==> config.mk <==
export PLATFORM = ihp-sg13g2
export DESIGN_NAME = stream_compare_multilink
export DESIGN_NICKNAME = d
export VERILOG_FILES = /design/src/rtl/stream_compare_multilink.sv
export SDC_FILE = /design/constraint.sdc
export NUM_CORES = 2
export LEC_CHECK = 0
export ABC_AREA = 1
export BUFFER_PORTS_ARGS = -buffer_cell sg13g2_buf_2
export CAP_MARGIN = 20
export CORE_UTILIZATION = 40
export DETAILED_ROUTE_END_ITERATION = 7
export PLACE_DENSITY = 0.63
export SYNTH_ARGS = -nofsm -noshare
export SYNTH_HDL_FRONTEND = slang
export SYNTH_SLANG_ARGS = --single-unit
export TNS_END_PERCENT = 10
==> constraint.sdc <==
create_clock -name clk -period 2.35 [get_ports clk]
set_clock_uncertainty 0.2 [all_clocks]
set_input_delay 0.3525 -clock clk [delete_from_list [all_inputs] [get_ports clk]]
set_output_delay 0.3525 -clock clk [all_outputs]
set_load 0.02 [all_outputs]
==> src/rtl/stream_compare_multilink.sv <==
// stream_compare_multilink
//   Multi-lane lockstep comparator for two AXI-Stream inputs. Each beat is
//   split into NLINKS lanes of LINK_WIDTH bits and compared under a per-lane
//   enable mask. Keeps saturating word/error/per-lane counters, captures the
//   first failing word and drives a mode-selectable one-cycle trigger.
//
// Ports
//   clk, reset                      clock, synchronous active-high reset
//   S_AXIS_{0,1}_TDATA/TVALID       stream inputs (lane i at [i*LINK_WIDTH +: LINK_WIDTH])
//   S_AXIS_{0,1}_TREADY             both = TVALID_0 & TVALID_1
//   link_enable                     per-lane compare enable, sampled at acceptance
//   clear                           zero counters, sticky flag and first-error capture
//   latch                           snapshot counters into *_latched
//   trigger_mode                    0/3 off, 1 every error word, 2 first error word only
//   mismatch, mismatch_sticky       trigger pulse and sticky error flag
//   word_count_latched, err_count_latched, lane_err_count_latched  snapshots
//   first_err_valid/index/lanes/data0/data1                         first-error capture
module stream_compare_multilink #(
  parameter int unsigned NLINKS         = 4,
  parameter int unsigned LINK_WIDTH     = 32,
  parameter int unsigned CNT_WIDTH      = 32,
  parameter int unsigned LANE_CNT_WIDTH = 16
) (
  input  logic                               clk,
  input  logic                               reset,
  input  logic [NLINKS*LINK_WIDTH-1:0]       S_AXIS_0_TDATA,
  input  logic                               S_AXIS_0_TVALID,
  output logic                               S_AXIS_0_TREADY,
  input  logic [NLINKS*LINK_WIDTH-1:0]       S_AXIS_1_TDATA,
  input  logic                               S_AXIS_1_TVALID,
  output logic                               S_AXIS_1_TREADY,
  input  logic [NLINKS-1:0]                  link_enable,
  input  logic                               clear,
  input  logic                               latch,
  input  logic [1:0]                         trigger_mode,
  output logic                               mismatch,
  output logic                               mismatch_sticky,
  output logic [CNT_WIDTH-1:0]               word_count_latched,
  output logic [CNT_WIDTH-1:0]               err_count_latched,
  output logic [NLINKS*LANE_CNT_WIDTH-1:0]   lane_err_count_latched,
  output logic                               first_err_valid,
  output logic [CNT_WIDTH-1:0]               first_err_index,
  output logic [NLINKS-1:0]                  first_err_lanes,
  output logic [NLINKS*LINK_WIDTH-1:0]       first_err_data0,
  output logic [NLINKS*LINK_WIDTH-1:0]       first_err_data1
);

  localparam int unsigned DW = NLINKS * LINK_WIDTH;

  typedef enum logic [1:0] {
    TRIG_OFF   = 2'd0,
    TRIG_EVERY = 2'd1,
    TRIG_FIRST = 2'd2,
    TRIG_OFF3  = 2'd3
  } trig_mode_e;

  logic accept;
  assign accept          = S_AXIS_0_TVALID & S_AXIS_1_TVALID;
  assign S_AXIS_0_TREADY = accept;
  assign S_AXIS_1_TREADY = accept;

  // Stage 1: lane compare under the mask present at acceptance
  logic [NLINKS-1:0] lane_diff;
  always_comb begin
    lane_diff = '0;
    for (int unsigned i = 0; i < NLINKS; i++) begin
      lane_diff[i] = link_enable[i] &
                     (S_AXIS_0_TDATA[i*LINK_WIDTH +: LINK_WIDTH] !=
                      S_AXIS_1_TDATA[i*LINK_WIDTH +: LINK_WIDTH]);
    end
  end

  logic              s1_valid_q;
  logic [NLINKS-1:0] s1_diff_q;
  logic [DW-1:0]     s1_data0_q, s1_data1_q;

  // A beat accepted in the clear cycle still enters stage 1; the beat already
  // sitting in stage 1 is dropped by the stage-2 clear priority below.
  always_ff @(posedge clk) begin
    if (reset) begin
      s1_valid_q <= 1'b0;
      s1_diff_q  <= '0;
      s1_data0_q <= '0;
      s1_data1_q <= '0;
    end else begin
      s1_valid_q <= accept;
      if (accept) begin
        s1_diff_q  <= lane_diff;
        s1_data0_q <= S_AXIS_0_TDATA;
        s1_data1_q <= S_AXIS_1_TDATA;
      end
    end
  end

  // Stage 2: counters, sticky flag, first-error capture, trigger
  logic [CNT_WIDTH-1:0]      word_q, word_d, err_q, err_d;
  logic [LANE_CNT_WIDTH-1:0] lane_q [NLINKS];
  logic [LANE_CNT_WIDTH-1:0] lane_d [NLINKS];
  logic                      sticky_q, sticky_d;
  logic                      mis_q, mis_d;
  logic                      fev_q, fev_d;
  logic [CNT_WIDTH-1:0]      fidx_q, fidx_d;
  logic [NLINKS-1:0]         flanes_q, flanes_d;
  logic [DW-1:0]             fd0_q, fd0_d, fd1_q, fd1_d;
  logic                      err_word;
  trig_mode_e                mode;

  assign err_word = s1_valid_q & (|s1_diff_q);
  assign mode     = trig_mode_e'(trigger_mode);

  always_comb begin
    word_d   = word_q;
    err_d    = err_q;
    lane_d   = lane_q;
    sticky_d = sticky_q;
    mis_d    = 1'b0;
    fev_d    = fev_q;
    fidx_d   = fidx_q;
    flanes_d = flanes_q;
    fd0_d    = fd0_q;
    fd1_d    = fd1_q;
    if (clear) begin
      word_d   = '0;
      err_d    = '0;
      for (int unsigned i = 0; i < NLINKS; i++) lane_d[i] = '0;
      sticky_d = 1'b0;
      fev_d    = 1'b0;
      fidx_d   = '0;
      flanes_d = '0;
      fd0_d    = '0;
      fd1_d    = '0;
    end else if (s1_valid_q) begin
      if (word_q != '1) word_d = word_q + CNT_WIDTH'(1);
      if (err_word) begin
        if (err_q != '1) err_d = err_q + CNT_WIDTH'(1);
        sticky_d = 1'b1;
        for (int unsigned i = 0; i < NLINKS; i++) begin
          if (s1_diff_q[i] && (lane_q[i] != '1))
            lane_d[i] = lane_q[i] + LANE_CNT_WIDTH'(1);
        end
        if (!fev_q) begin
          fev_d    = 1'b1;
          fidx_d   = word_q;
          flanes_d = s1_diff_q;
          fd0_d    = s1_data0_q;
          fd1_d    = s1_data1_q;
        end
        case (mode)
          TRIG_EVERY: mis_d = 1'b1;
          TRIG_FIRST: mis_d = ~fev_q;
          default:    mis_d = 1'b0;
        endcase
      end
    end
  end

  always_ff @(posedge clk) begin
    if (reset) begin
      word_q   <= '0;
      err_q    <= '0;
      for (int unsigned i = 0; i < NLINKS; i++) lane_q[i] <= '0;
      sticky_q <= 1'b0;
      mis_q    <= 1'b0;
      fev_q    <= 1'b0;
      fidx_q   <= '0;
      flanes_q <= '0;
      fd0_q    <= '0;
      fd1_q    <= '0;
    end else begin
      word_q   <= word_d;
      err_q    <= err_d;
      lane_q   <= lane_d;
      sticky_q <= sticky_d;
      mis_q    <= mis_d;
      fev_q    <= fev_d;
      fidx_q   <= fidx_d;
      flanes_q <= flanes_d;
      fd0_q    <= fd0_d;
      fd1_q    <= fd1_d;
    end
  end

  // Snapshot takes the current register values, so a simultaneous clear
  // still yields the pre-clear counts.
  logic [CNT_WIDTH-1:0]             word_lat_q, err_lat_q;
  logic [NLINKS*LANE_CNT_WIDTH-1:0] lane_lat_q;

  always_ff @(posedge clk) begin
    if (reset) begin
      word_lat_q <= '0;
      err_lat_q  <= '0;
      lane_lat_q <= '0;
    end else if (latch) begin
      word_lat_q <= word_q;
      err_lat_q  <= err_q;
      for (int unsigned i = 0; i < NLINKS; i++)
        lane_lat_q[i*LANE_CNT_WIDTH +: LANE_CNT_WIDTH] <= lane_q[i];
    end
  end

  assign mismatch               = mis_q;
  assign mismatch_sticky        = sticky_q;
  assign word_count_latched     = word_lat_q;
  assign err_count_latched      = err_lat_q;
  assign lane_err_count_latched = lane_lat_q;
  assign first_err_valid        = fev_q;
  assign first_err_index        = fidx_q;
  assign first_err_lanes        = flanes_q;
  assign first_err_data0        = fd0_q;
  assign first_err_data1        = fd1_q;

endmodule

=== Word-level counts from Yosys, hierarchy flattened ===
Cells that the tools add are included.

* Word-level logic and storage cells: 62
* Input bits: 268
* Output and inout bits: 425
* Bits in registers: 811

* Equal/unequal tests: 12
* Add/subtract/negate cells: 6
* Mux-type cells: 1
* Reduce and logical (&&, ||, !) cells: 15
* Bitwise gates (word level): 9

{| class="wikitable"
|+ Operators by type and width
! operator !! count
|-
| 32-bit inequality test || 4
|-
| 16-bit by 1-bit adder with 16-bit output, second input constant || 4
|-
| 32-bit by 1-bit adder with 32-bit output, second input constant || 2
|-
| 16-bit inequality test, second input constant || 4
|-
| 32-bit inequality test, second input constant || 2
|-
| 3-bit AND reduction || 6
|-
| 4-bit OR reduction || 2
|-
| 1-bit bitwise AND || 6
|-
| 1-bit logical AND || 4
|-
| 2-bit AND reduction || 2
|-
| 1-bit NOT || 3
|-
| 2-bit by 1-bit equality test with 1-bit output, second input constant || 1
|-
| 2-bit equality test, second input constant || 1
|-
| 1-bit one-hot mux with 2 select lines || 1
|-
| 2-bit OR reduction || 1
|}

=== Depth between registers and ports, before layout ===
* Word-level depth: 4
* Mapped depth: 21
* Gate-level depth less buffers: 19

=== Worst setup path after synthesis ===
OpenSTA, ideal clock, no wires.

* Path kind: register to register
* From: reg err_q[0]
* To: reg err_q[12]
* Period minus slack after synthesis: 2.392 ns
* Data required time: 2.023 ns
* Arrival: 2.065 ns
* Buffers on the path: 7
* Path slack: -0.042 ns
* Stages on the path, launching flop included: 22
* Library setup time: 0.127 ns
* Path through: dfrbpq_1 buf_8 nand2_2 nor3_2 nand4_1 buf_4 nor3_2 nand4_1 buf_4 nor3_2 nand4_1 buf_4 nor2_2 nand4_1 nor3_2 nand3_1 buf_4 nand2_2 buf_8 buf_16 nand2_2 a21oi_2

* Word-level cells in the longest chain between the ends: 2
* Elaborated cells on any way between the ends: 3
* Those cells by class: add/sub: 1; eq/ne: 1; reduce/logical: 1

{| class="wikitable"
|+ RTL lines
! element !! RTL line !! RTL
|-
| start, declared || 96 || <nowiki>logic [CNT_WIDTH-1:0] word_q, word_d, err_q, err_d;</nowiki>
|-
| start signal, assigned || 171 || <nowiki>err_q <= err_d;</nowiki>
|-
| branches (longest 2 deep; another with 32-bit by 1-bit adder with 32-bit output) || - ||
|}

Parallel ways; which one is timed is not known.
A chain may end at the register's enable or synchronous reset.

=== Worst setup path in the final report ===
* From: reg word_q[2]
* To: reg word_q[24]

* Word-level cells in the longest chain between the ends: 2
* Elaborated cells on any way between the ends: 3
* Those cells by class: add/sub: 1; eq/ne: 1; reduce/logical: 1

{| class="wikitable"
|+ RTL lines
! element !! RTL line !! RTL
|-
| start, declared || 96 ||
|-
| start signal, assigned || 170 || <nowiki>word_q <= word_d;</nowiki>
|-
| branches (longest 2 deep; another with 32-bit by 1-bit adder with 32-bit output) || - ||
|}

Parallel ways; which one is timed is not known.

==> results.py <==
metrics = {
    "clocking": {
        "cts_buffers": 119,
        "cts_sinks": 811,
        "insertion_delay_ns": 0.36,
        "cts_root_buf": "buf_16",
        "h-tree-depth": 4,
        "clock_path_buffers": 3,
        "clk_pin_slew_ns": 0.03,
        "cts_tree": "done",
    },
    "hold_path": {
        "min_path_cells": 3,
        "worst_hold_path_type": "in -> reg",
        "min-delay-start": "S_AXIS_1_TDATA[0]",
        "hold_end": "s1_data1_q[0]$_SDFFE_PP0P_",
    },
    "power_and_ir_drop": {
        "p_leak_uw": 5.22,
        "vdd_drop_max_v": 0.00923,
        "pwr_density_cell_nw_per_um2": 375,
    },
    "synthesis": {
        "yosys_warnings": 1,
        "ys_seq_area_share_pct": 60.1,
        "synth_top_area_share_pct": 60.1,
        "synth-seq-cells": 811,
        "syn_inst": 3957,
        "synthFlopType": "dfrbpq_1",
        "syn_avg_cell_area_um2": 16.7,
        "synth_cell_types": 33,
        "synth_area_leaders": "dfrbpq_1, a21oi_1, o21ai_1",
        "yosysTopAreaCell": "dfrbpq_1",
        "syn-cell-area_um2": 66100,
        "yosys-top-cells-count": "dfrbpq_1, a21oi_1, inv_1",
        "synth_most_common_cell": "dfrbpq_1",
    },
    "global_routing": {
        "overflow": 0,
        "antenna_found_initial": 1,
        "grt_max_degree": 17,
        "grt_pass1_wl_um": 249000,
        "grt_pass1_vias": 33100,
        "grt_use_total_pct": 11.0,
    },
    "floorplanning": {
        "die-width_um": 441,
        "die_area_um2": 195000,
        "die_h_um": 441,
        "ios": 693,
        "tapCellCount": 0,
        "placementRows": 107,
        "core_area_um2": 164000,
        "floorplan.initialDensity_pct": 40.2,
    },
    "drt": {
        "route.detailed.drc": 0,
        "vias": 32100,
        "route.metal4.wl_um": 4660,
        "wirelength_um": 170000,
        "via_per_inst": 5.34,
        "drtAntennaViolNets": 0,
        "firstDrtPassIters": 4,
        "wl_metal3_um": 80400,
        "wl_per_cell_um": 28.3,
        "drt-initial-drc-count": 1901,
        "wl_metal2_um": 85200,
    },
    "final_layout": {
        "area_growth_pct": 36.0,
        "drive_gt1_share_pct": 16.7,
        "num_antenna_cells": 0,
        "stdcell_area_um2": 89900,
        "fin_util_pct": 54.7,
        "nNetsFinal": 6274,
    },
    "place": {
        "hpwl_um": 135000,
        "place_congestion": 0.573,
        "port_buffers": 692,
        "placed_area_um2": 79900,
    },
    "timing": {
        "drv_slew": 0,
        "timing.slew.headroom_pct": 83.8,
        "fin_crit_ns": 2.35,
        "setup-violations-final": 0,
        "fmax_mhz": 426,
        "finalHoldViolations": 0,
        "period_share_pct": 100,
        "worst_pin_slew_ns": 0.405,
        "grt_setup_unrepaired": "true",
        "drv_fanout": 1,
    },
    "worst_setup_path": {
        "start_kind": "flop",
        "worstSetupEndpointType": "flop",
        "reg2reg_slack_ns": 0.0006,
        "path_class": "reg -> reg",
        "r2r_start": "word_q[2]$_SDFFE_PP0P_",
        "crit_required_ns": 2.39,
        "reg2reg_depth": 13,
        "worst-path-max-fanout": 6,
        "worst_ep_arrival_time_ns": 2.39,
        "rr_endpoint": "word_q[24]$_SDFFE_PP0P_",
    },
    "status": {
        "status": "finished, violations left",
        "violations": "fanout limit",
    },
    "flow_run": {
        "maxCapViolations": 0,
    },
}
-- power by group --
group | total, µW | internal [µW] | switching [µW]
registers | 19400 | 19200 | 174
logic | 2010 | 795 | 1220
clock network | 12300 | 8020 | 4230
total | 33700 | 28100 | 5620
-- layer usage --
layer / vias to the layer above / GRT usage (%) / share of wire [%]
Metal1: 16900 / - / -
Metal2: 14700 / 25.4 / 50
Metal3: 565 / 18.8 / 47
Metal4: 2 / 0.448 / 2.7
Metal5: - / 0 / 0.0041
-- layout by cell type, fill, tap and decap left out, types with 35 or more instances in the layout --
cell and instances:
o21ai_1 694, nor2b_1 35, nand2_1 119, dlygate4sd3_1 231
a21oi_1 715, inv_1 703, tiehi 811, buf_16 133
dfrbpq_1 808, nor2_1 133, buf_2 744, xnor2_1 86
xor2_1 58, buf_1 397, nor3_1 79, nand3_1 75
-- worst max-delay path by stage --
stage | start | to | slack [ns] | depth (start not counted)
after floorplan | err_q[0]$_SDFFE_PP0P_ | err_q[12]$_SDFFE_PP0P_ | -0.04 | 21
after global placement | word_q[2]$_SDFFE_PP0P_ | word_q[11]$_SDFFE_PP0P_ | -0.03 | 15
after detailed placement | word_q[2]$_SDFFE_PP0P_ | word_q[13]$_SDFFE_PP0P_ | -0.11 | 15
after CTS | err_q[1]$_SDFFE_PP0P_ | err_q[12]$_SDFFE_PP0P_ | -0.08 | 15
after global routing | word_q[2]$_SDFFE_PP0P_ | word_q[27]$_SDFFE_PP0P_ | -0.23 | 13
final | word_q[2]$_SDFFE_PP0P_ | word_q[24]$_SDFFE_PP0P_ | 0.0006 | 13
-- cell type report --
class                           instances  area [µm²]
Fill cell                            8940       74400
Sequential cell                       811       39700
Multi-Input combinational cell       2139       20200
Timing Repair Buffer                 1414       14300
Clock buffer                          130        5900
Tie cell                              811        5890
Inverter                              710        3880
-- what timing repair did --
item                                   in CTS  in global routing
pin swaps                                   2                  6
setup endpoints to repair                  55                106
gates resized for setup                     8                 41
endpoints found under the hold margin     234                  0
hold buffers                              231                  0
setup buffers                               1                 13
-- cells by family after synthesis --
| group | count (synthesis) | share of synthesized area (%) |
|---|---|---|
| other cells | 1 | 0.0110 |
| simple gates | 557 | 7.23 |
| xor+xnor | 144 | 3.16 |
| compound gates | 1438 | 19.9 |
| flops | 811 | 60.1 |
| buf+inv | 1006 | 9.59 |
-- registers in the layout, indices dropped and copies added (netlist names), 4 cells and up --
| name | cells |
|---|---|
| err_count_latched | 32 |
| err_q | 32 |
| first_err_data0 | 128 |
| first_err_data1 | 128 |
| first_err_index | 32 |
| first_err_lanes | 4 |
| lane_err_count_latched | 64 |
| lane_q | 64 |
| s1_data0_q | 128 |
| s1_data1_q | 128 |
| s1_diff_q | 4 |
| word_count_latched | 32 |
| word_q | 32 |
-- critical path, stage by stage (launching register included) --
cell and delay, ns:
dfrbpq_1 0.18, nand3_1 0.11, nor3_2 0.11, nand4_1 0.16, nor3_2 0.12, nand4_1 0.16
nor3_2 0.15, nand4_1 0.19, nor3_2 0.16, nand4_1 0.24, nor3_2 0.26, nor3_1 0.08
nor2b_1 0.07, nor2_1 0.04
-- per-stage QoR --
step           setup slack [ns]  hold WS [ns]  instances  setup TNS, ns  power, µW
6_report               0.000564        0.0677       6015              0      33700
3_5_place_dp             -0.108        0.0776       5640          -2.65      21300
3_3_place_gp            -0.0261        0.0748       5639         -0.163      21300
4_1_cts                 -0.0775      0.000307       6002         -0.643      33700
5_1_grt                  -0.233       0.00729       6015         -11.22      34500
2_1_floorplan           -0.0423        0.0644       4767         -0.396      20400
No activity file was read; power rests on OpenSTA's default activity.
